[src/rtl/score_keeper.sv]
// score_keeper: match controller for the ball block. It scores the ball's
// edge events, sequences IDLE/SERVE/PLAY/POINT/OVER, holds the ball in reset
// between rallies and feeds it a free-running LFSR for serve randomness.
module score_keeper #(
  parameter int WIN_SCORE   = 9,
  parameter int SERVE_TICKS = 1000,
  parameter int HOLD_TICKS  = 1000
) (
  input  logic       clk,
  input  logic       reset,
  input  logic       out_left,
  input  logic       out_right,
  input  logic       start,
  output logic       ball_reset,
  output logic [4:0] entropy,
  output logic [3:0] lscore,
  output logic [3:0] rscore,
  output logic       point_l,
  output logic       point_r,
  output logic       game_over,
  output logic       winner
);

  localparam int MAX_TICKS = (SERVE_TICKS > HOLD_TICKS) ? SERVE_TICKS : HOLD_TICKS;
  localparam int CW        = $clog2(MAX_TICKS + 1);
  localparam logic [CW-1:0] SERVE_LOAD = CW'(SERVE_TICKS);
  localparam logic [CW-1:0] HOLD_LOAD  = CW'(HOLD_TICKS);
  localparam logic [CW-1:0] CNT_ONE    = CW'(1);
  localparam logic [3:0]    WIN        = 4'(WIN_SCORE);

  typedef enum logic [2:0] {
    IDLE,
    SERVE,
    PLAY,
    POINT,
    OVER
  } state_t;

  state_t        state, state_n;
  logic [CW-1:0] cnt, cnt_n;
  logic          start_q, outl_q, outr_q;
  logic          start_rise, evt_l, evt_r;
  logic [3:0]    lscore_n, rscore_n;
  logic          point_l_n, point_r_n, game_over_n, winner_n;

  assign start_rise = start & ~start_q;
  assign evt_l      = out_left & ~outl_q;
  assign evt_r      = out_right & ~outr_q;

  // Input history so a held button or a held out_* flag fires only once.
  always_ff @(posedge clk) begin
    if (reset) begin
      start_q <= 1'b0;
      outl_q  <= 1'b0;
      outr_q  <= 1'b0;
    end else begin
      start_q <= start;
      outl_q  <= out_left;
      outr_q  <= out_right;
    end
  end

  // Free-running x^5+x^3+1 LFSR; seeded non-zero so it never locks up.
  always_ff @(posedge clk) begin
    if (reset) begin
      entropy <= 5'b00001;
    end else begin
      entropy <= {entropy[3:0], entropy[4] ^ entropy[2]};
    end
  end

  // Next-state and next-output decode for the match sequencer.
  always_comb begin
    state_n     = state;
    cnt_n       = cnt;
    lscore_n    = lscore;
    rscore_n    = rscore;
    point_l_n   = point_l;
    point_r_n   = point_r;
    game_over_n = game_over;
    winner_n    = winner;
    case (state)
      IDLE: begin
        if (start_rise) begin
          state_n = SERVE;
          cnt_n   = SERVE_LOAD;
        end
      end
      SERVE: begin
        if (cnt == CNT_ONE) begin
          state_n = PLAY;
        end else begin
          cnt_n = cnt - CNT_ONE;
        end
      end
      PLAY: begin
        if (evt_l && !evt_r) begin
          rscore_n = rscore + 4'd1;
          if (rscore_n == WIN) begin
            state_n     = OVER;
            game_over_n = 1'b1;
            winner_n    = 1'b1;
          end else begin
            state_n   = POINT;
            point_r_n = 1'b1;
            cnt_n     = HOLD_LOAD;
          end
        end else if (evt_r && !evt_l) begin
          lscore_n = lscore + 4'd1;
          if (lscore_n == WIN) begin
            state_n     = OVER;
            game_over_n = 1'b1;
            winner_n    = 1'b0;
          end else begin
            state_n   = POINT;
            point_l_n = 1'b1;
            cnt_n     = HOLD_LOAD;
          end
        end
      end
      POINT: begin
        if (cnt == CNT_ONE) begin
          point_l_n = 1'b0;
          point_r_n = 1'b0;
          state_n   = SERVE;
          cnt_n     = SERVE_LOAD;
        end else begin
          cnt_n = cnt - CNT_ONE;
        end
      end
      OVER: begin
        if (start_rise) begin
          lscore_n    = 4'd0;
          rscore_n    = 4'd0;
          game_over_n = 1'b0;
          state_n     = SERVE;
          cnt_n       = SERVE_LOAD;
        end
      end
      default: begin
        state_n = IDLE;
      end
    endcase
  end

  // State register and registered outputs; the ball runs only in PLAY.
  always_ff @(posedge clk) begin
    if (reset) begin
      state      <= IDLE;
      cnt        <= '0;
      ball_reset <= 1'b1;
      lscore     <= 4'd0;
      rscore     <= 4'd0;
      point_l    <= 1'b0;
      point_r    <= 1'b0;
      game_over  <= 1'b0;
      winner     <= 1'b0;
    end else begin
      state      <= state_n;
      cnt        <= cnt_n;
      ball_reset <= (state_n != PLAY);
      lscore     <= lscore_n;
      rscore     <= rscore_n;
      point_l    <= point_l_n;
      point_r    <= point_r_n;
      game_over  <= game_over_n;
      winner     <= winner_n;
    end
  end

endmodule

[config.mk]
export PLATFORM = ihp-sg13g2
export DESIGN_NAME = score_keeper
export DESIGN_NICKNAME = d
export VERILOG_FILES = /design/src/rtl/score_keeper.sv
export SDC_FILE = /design/constraint.sdc
export NUM_CORES = 1
export LEC_CHECK = 0
export BUFFER_PORTS_ARGS = -buffer_cell sg13g2_buf_2
export CAP_MARGIN = 15
export CORE_UTILIZATION = 40
export CTS_CLUSTER_DIAMETER = 30
export DETAILED_ROUTE_END_ITERATION = 8
export PLACE_DENSITY = 0.69
export SYNTH_ARGS = -nofsm -noshare
export SYNTH_HDL_FRONTEND = slang
export SYNTH_SLANG_ARGS = --single-unit
[constraint.sdc]
create_clock -name clk -period 1.6 [get_ports clk]
set_input_delay 0.16 -clock clk [delete_from_list [all_inputs] [get_ports clk]]
set_output_delay 0.16 -clock clk [all_outputs]
set_load 0.03 [all_outputs]
Yosys cells after proc, flatten, opt, wreduce, memory -nomap -nowiden
Index checks and enable logic that the tools add are counted.
- ROM bits: 0
- output and inout port bits: 18
- flip-flop bits (word level): 34
- latch bits: 0
- word-level logic and storage cells: 103
- input bits: 5
- bits in writable memories: 0
- memories kept: 0
- equal/unequal tests: 23
- multiply operators: 0
- $lt $le $gt $ge: 0
- bitwise operators: 7
- muxes and demuxes: 39
- $add $sub $neg: 3
- shifts and indexed selects: 0
- reduce and logical (&&, ||, !) cells: 18
- div/mod/pow operators: 0
- operator list (cell ; count):
    10-bit two-way mux ; 7
    10-bit case mux with 4 select lines ; 1
    3-bit two-way mux ; 7
    4-bit two-way mux ; 4
    2-bit != test, second input constant ; 8
    4-bit case mux with 2 select lines ; 2
    3-bit != test, second input constant ; 5
    1-bit two-way mux ; 14
    3-bit case mux with 4 select lines ; 1
    4-bit AND reduction ; 3
    10-bit by 1-bit == test with 1-bit output, second input constant ; 1
    5-bit AND reduction ; 2
    10-bit by 1-bit subtractor with 10-bit output, second input constant ; 1
    4-bit by 1-bit adder with 4-bit output, second input constant ; 2
    4-bit == test, second input constant ; 2
    2-bit nonzero test ; 4
    3-bit by 2-bit == test with 1-bit output, second input constant ; 2
    1-bit case mux with 2 select lines ; 3
    6-bit AND reduction ; 1
    2-bit by 1-bit != test with 1-bit output, second input constant ; 2
    4-bit nonzero test ; 1
    1-bit AND ; 3
    3-bit by 1-bit == test with 1-bit output, second input constant ; 1
    3-bit == test, second input constant ; 1
    8 further kinds ; 12

Depth between registers and ports, before layout
Gate-level depths: netlist of the first run.
- depth after elaboration: 8
- depth in mapped cells: 8
- depth with buffers taken out: 6

Least setup slack after synthesis of the first run
No wires, ideal clock.
- kind: reg-to-reg
- from: register cnt[3]
- to: register cnt[8]
- required time: 1.466 ns
- buffers on the path: 0
- stages on the path, launching flop included: 7
- arrival time: 1.164 ns
- library setup time: 0.134 ns
- slack: 0.302 ns
- period minus slack after synthesis: 1.298 ns
- cells stage by stage: dfrbpq_1 > nor4_2 > nand4_1 > o21ai_1 > nand3_1 > o21ai_1 > a221oi_1
- word-level cells in the longest chain between the ends: 3
- elaborated cells between the ends (all ways): 7
- classes of those cells: add/sub (1); eq/ne (2); mux (3); reduce/logical (1)
- RTL lines (what ; RTL line ; text):
    start: declaration ; 40 ; logic [CW-1:0] cnt, cnt_n;
    start signal: assignment ; 160 ; cnt <= cnt_n;
    10-bit by 1-bit subtractor with 10-bit output / 10-bit by 1-bit == test with 1-bit output (equally long branches) ; -- ;
    10-bit two-way mux (tied with other cells) ; 90 ; if (cnt == CNT_ONE) begin
    10-bit case mux with 4 select lines / 6-bit AND reduction (equally long branches) ; -- ;
Several ways; a longest one is shown, not always the timed one. The select of a mux whose other input is x is not followed.
A chain may end at the register's enable or synchronous reset.

Worst setup path in the final report of the first run
Ends and elaborated chain as after synthesis.

==> results.md, run 1 <==
- Core area: 7300 sq um
- Synth warnings: 1
- Number of fill cells: 441
- Share of cells above drive strength 1: 12.1%
- Hold Fails Final Rpt: 0
- Gpl congestion: 0.473
- Die area: 15200 sq um
- Final TNS setup: 0 ns
- GRT Total Usage: 4.91%
- Detailed Place HPWL: 3880 um
- Vias: 1394
- Metal2 wire length: 2660 um
- Worst-margin pin slew: 0.380 ns
- Crit start category: register
- Post-CTS sizing: 0
- Switching power total: 0.000341 W
- Outcome: finished, final reports clean
- Critical path endpoint: cnt[8]
- Fin crit period: 1.38 ns
- R2R cell count: 6
- DR DRC count: 0
- # setup viols final: 0
- Pre-antenna DRT Iters: 4
- Vias in the first global route: 1456
- Flop-to-flop setup slack: 0.22 ns
- Reg-to-Reg Start: cnt[3]
- Tap cells: 0
- Crit path arrival time: 1.48 ns
- GRT overflow: 0
- Metal4 WL: 59 um
- FF-to-FF End: cnt[8]
- Final Routed Wirelength: 5010 um
- Power Internal: 0.00148 W
- Clk sinks: 34
- Max Clock Skew: 0.00840 ns
- HP Class: in -> reg
- CTS tree: done
- Final slew viol count: 0
- Origin of the worst setup path: cnt[3]
- Avg Inst Size Synth: 16.1 sq um
- Cells after synthesis: 193
- WL per Instance: 19.0 um
- CP Class: reg -> reg
- Critical Path RT: 1.70 ns
- Initial drt markers: 78
- Ant. Diodes: 0
- Metal3 GRT Util: 7.78%
- RSZ-0062 raised after global routing: no
- Logic gate share of total power: 9.4%
- DRT antenna net count: 0
- CTS max path bufs: 2
- Pins over their fanout limit: 0
- Fin nets: 265
- First-pass GRT wire length: 8420 um
- I/O pin total: 23
- Area of the mapped netlist: 3110 sq um
- Pin count of the biggest net entering global routing: 9
- Die H: 123 um
- Reg power frac: 67.2%
- Metal3 WL: 2290 um
- Sequential fraction of the synthesis area: 53.5%
- CP Capture Type: register
- Area growth syn-to-layout: 19.5%
- Sw Ratio: 18.7%
- FF+latch count, synth: 34
- Power per Cell Area: 489 nW/um^2
- Synth unique cells: 25
- Cts bufs inserted: 9
- Maximum clock rate: 725 MHz
- Worst-path fanout max: 6
- H-tree levels: 3
- Metal2 Usage GRT: 12.5%
- Max Cap Viol: 0
- Drt via density: 5.28
- Ratio of final minimum period to clock period: 86.3%
- Clock latency at the later pin of the worst-skew pair: 0.23 ns
- Row count: 22
- Root Buffer: buf_4
- Clk pin slew, worst setup/hold paths: 0.04 ns
- Final Util: 50.9%
- Die width: 123 um
- Peak VDD IR: 5.86 mV
- Leakage power: 236 nW
- Post-CTS setup buffer count: 0
- Most frequent cells in the layout: 34 x dfrbpq_1, 34 x tiehi, 24 x nor2_1
- CTS Hold Bufs: 0
- GR Util Metal4: 0%
- Initial Util: 42.6%
- Slew headroom: 84.9%
- Clock Power Share: 23.4%
- Initial antenna violation count: 0
- PortBufs: 22
- GRT busiest layer: Metal2
- Main synth FF type: dfrbpq_1
-- layer usage --
layer / part of all wire (%) / vias to the layer above
Metal2: 53 / 583
Metal4: 1.2 / 0
Metal3: 46 / 22
Metal1: - / 789
Metal5: 0 / -
-- worst max-delay path: stages (launching register included) --
cell      delay, ns
dfrbpq_1       0.22
nor4_2         0.24
nand4_1        0.18
o21ai_1        0.15
nand3_1        0.25
o21ai_1        0.11
a221oi_1       0.11
-- flip-flops by register name, indices dropped and copies added, names as in the netlist --
register    count
ball_reset      1
cnt            10
entropy         5
game_over       1
lscore          4
outl_q          1
outr_q          1
point_l         1
point_r         1
rscore          4
start_q         1
state           3
winner          1
-- stage by stage --
| step | hold slack, ns | instance area, sq um | total power [W] | setup WS, ns | std cells |
|---|---|---|---|---|---|
| floorplan | 0.250 | 3350 | 0.00136 | 0.302 | 226 |
| global placement | 0.270 | 3560 | 0.00140 | 0.331 | 249 |
| detailed placement | 0.272 | 3560 | 0.00141 | 0.261 | 249 |
| CTS | 0.0907 | 3720 | 0.00183 | 0.245 | 264 |
| global route | 0.0771 | 3720 | 0.00190 | 0.0439 | 264 |
| finish | 0.0978 | 3720 | 0.00182 | 0.220 | 264 |
-- power groups by stage --
stage | Sequential [W] | Clock [W] | Combinational (W)
6_report | 0.00122 | 0.000427 | 0.000171
5_1_grt | 0.00123 | 0.000483 | 0.000192
4_1_cts | 0.00122 | 0.000441 | 0.000169
3_5_place_dp | 0.00124 | 0 | 0.000169
3_3_place_gp | 0.00124 | 0 | 0.000167
2_1_floorplan | 0.00124 | 0 | 0.000125
-- synth_stat cells (2+ instances only) --
cell / instances / area, sq um
nand4_1: 6 / 65.3
nand2b_1: 11 / 99.8
buf_1: 5 / 36.3
xor2_1: 3 / 43.5
nand3_1: 7 / 63.5
inv_1: 10 / 54.4
and2_1: 6 / 54.4
nor2b_1: 16 / 145
or3_1: 2 / 25.4
a21oi_1: 20 / 181
xnor2_1: 5 / 72.6
nor3_1: 5 / 45.4
dfrbpq_1: 34 / 1670
nor2_1: 24 / 174
a221oi_1: 5 / 72.6
o21ai_1: 16 / 145
nand2_1: 10 / 72.6
-- cell type report --
class	instances	area [sq um]	area share (%)
clock inverter	6	32.7	0.878
tie	34	247	6.63
timing repair buffer	29	250	6.73
multi-input combinational	142	1340	36.0
sequential	34	1670	44.8
clock buffer	9	131	3.51
inverter	10	54.4	1.46
-- logic make-up (layout without fill, tap and decap cells) --
logic type / Yosys count / in the layout / synth area share [%]
AOI/OAI and AO/OA: 43 / 43 / 13.6
DFF: 34 / 34 / 53.5
other: 1 / 34 / 0.233
buffers and inverters: 16 / 54 / 3.21
xor gates and xnor gates: 8 / 8 / 3.73
and+or+nand+nor: 91 / 91 / 25.8
-- worst min-delay path by stage --
stage	slack [ns]	end	start	cells past startpoint
after floorplan	0.25	outl_q	out_left	1
after global placement	0.27	entropy[4]	entropy[3]	1
after detailed placement	0.27	entropy[4]	entropy[3]	1
after CTS	0.09	outr_q	out_right	2
after global routing	0.08	outr_q	out_right	2
final	0.1	outr_q	out_right	2
(Power assumes the default switching activity.)
==> run 2: changes to the inputs <==
clock period = 1.55 ns   (was 1.6 ns; I/O delays follow)
==> results.md, run 2 (same netlist as run 1, synthesis figures left out) <==
- Area growth syn-to-layout: 19.8%
- Clk pin slew, worst setup/hold paths: 0.04 ns
- Clock Power Share: 23.0%
- Cts bufs inserted: 9
- Max Clock Skew: 0.00448 ns
- Worst-margin pin slew: 0.357 ns
- Crit start category: register
- Final TNS setup: 0 ns
- I/O pin total: 23
- Final slew viol count: 0
- R2R cell count: 6
- Maximum clock rate: 719 MHz
- CP Capture Type: register
- Row count: 22
- Top cell by count, worst path: o21ai_1
- Detailed Place HPWL: 3980 um
- Gpl congestion: 0.475
- HP Class: in -> reg
- DRT antenna net count: 0
- Reg power frac: 67.3%
- Hold EP: start_q
- Ant. Diodes: 0
- Tot Pwr: 0.00188 W
- Die area: 15200 sq um
- Pin count of the biggest net entering global routing: 9
- Final Util: 51.0%
- Core area: 7300 sq um
- CTS tree: done
- Crit-path max cell delay: 0.25 ns
- Die H: 123 um
- Slew headroom: 85.8%
- Crit path arrival time: 1.48 ns
- Initial antenna violation count: 0
- Tap cells: 0
- Power per Cell Area: 503 nW/um^2
- Die width: 123 um
- Top Metal Used: Metal4
- Fin nets: 266
- Clock latency at the later pin of the worst-skew pair: 0.22 ns
- Metal4 WL: 54 um
- Biggest regs: cnt x10, entropy x5
- Fin crit period: 1.39 ns
- Delay-heaviest family, CP: simple AND/OR/NAND/NOR gates
- Pins over their fanout limit: 0
- Max Cap Viol: 0
- Top register by number of flip-flops: cnt
- Vias in the first global route: 1493
- Worst min-delay path startpoint: start
- Placed Cells: 250
- First-pass GRT wire length: 8420 um
- PortBufs: 22
- Post-CTS setup buffer count: 0
- Leakage power: 233 nW
- GRT Total Usage: 5.00%
- WL per Instance: 19.2 um
- H-tree levels: 3
- Pre-antenna DRT Iters: 4
- Cells along the critical path: nor4_2 > nand4_1 > o21ai_1 > nand3_1 > o21ai_1 > a221oi_1
- Worst Hold Depth: 2
- Peak VDD IR: 3.10 mV
- Final Routed Wirelength: 5080 um
- Post-CTS sizing: 0
- Worst hold slack: 0.0960 ns
- CTS max path bufs: 2
- DR DRC count: 0
- Power Internal: 0.00153 W
- Reg-to-Reg Start: cnt[3]
- Switching power total: 0.000346 W
- Vias: 1435
- Ratio of final minimum period to clock period: 89.8%
- CP Class: reg -> reg
- # setup viols final: 0
- RSZ-0062 raised after global routing: no
- Max reg flops: 10
- Flop-to-flop setup slack: 0.16 ns
- Final Non-Filler Cells: 265
- Critical Path RT: 1.64 ns
- Outcome: finished, final reports clean
- Initial Util: 42.6%
- Share of cells above drive strength 1: 12.1%
- Logic gate share of total power: 9.6%
- Initial drt markers: 69
- FF-to-FF End: cnt[8]
- Sw Ratio: 18.5%
- GRT overflow: 0
- Hold Fails Final Rpt: 0
- Drt via density: 5.42
- Root Buffer: buf_4
- Worst-path fanout max: 6
- Metal3 WL: 2330 um
- Clk sinks: 34
- Most frequent cells in the layout: 34 x dfrbpq_1, 34 x tiehi, 24 x nor2_1
- Metal2 wire length: 2690 um
- CTS Hold Bufs: 0
- Buf/Inv on CP: 0
- Slowest CP cell: nand3_1
## run 2: area by class of cell
cell class              count  area (sq um)
flip-flops and latches     34          1670
tie cells                  34           247
multi-input cells         142          1340
repair buffers             30           258
clock inverters             6          32.7
clock buffers               9           131
inverters                  10          54.4
fillers                   445          3580
## run 2: worst register-to-register path: cells and delay by family (launching register included)
| kind | cells | stage delay [ns] |
|---|---|---|
| flip-flops | 1 | 0.22 |
| AO/OA/AOI/OAI | 3 | 0.37 |
| AND/OR/NAND/NOR | 3 | 0.67 |
## run 2: metal layers
metal   up-vias  GRT usage, %
Metal1      789             -
Metal2      634          13.0
Metal3       12          7.69
Metal4        0             0
Metal5        -             0
## run 2: stage by stage
stage | instance area, sq um | setup WS (ns)
after floorplan | 3350 | 0.252
after global placement | 3570 | 0.287
after detailed placement | 3570 | 0.207
after CTS | 3730 | 0.197
after global routing | 3730 | 0.0504
final | 3730 | 0.159
## run 2: worst max path at each step
stage,from,to,slack [ns],cells after the start
after floorplan,cnt[3],cnt[8],0.25,6
after global routing,cnt[3],cnt[8],0.05,6
final,cnt[3],cnt[8],0.16,6
after CTS,cnt[3],cnt[8],0.20,6
after global placement,cnt[3],cnt[8],0.29,6
after detailed placement,cnt[3],cnt[8],0.21,6
## run 2: power by group through the flow
| stage | Combinational [W] | Clock, W | Sequential, W |
|---|---|---|---|
| after floorplan | 0.000129 | 0 | 0.00128 |
| after detailed placement | 0.000178 | 0 | 0.00128 |
| final | 0.000181 | 0.000433 | 0.00126 |
| after global routing | 0.000204 | 0.000491 | 0.00127 |
| after CTS | 0.000179 | 0.000448 | 0.00126 |
| after global placement | 0.000176 | 0 | 0.00128 |
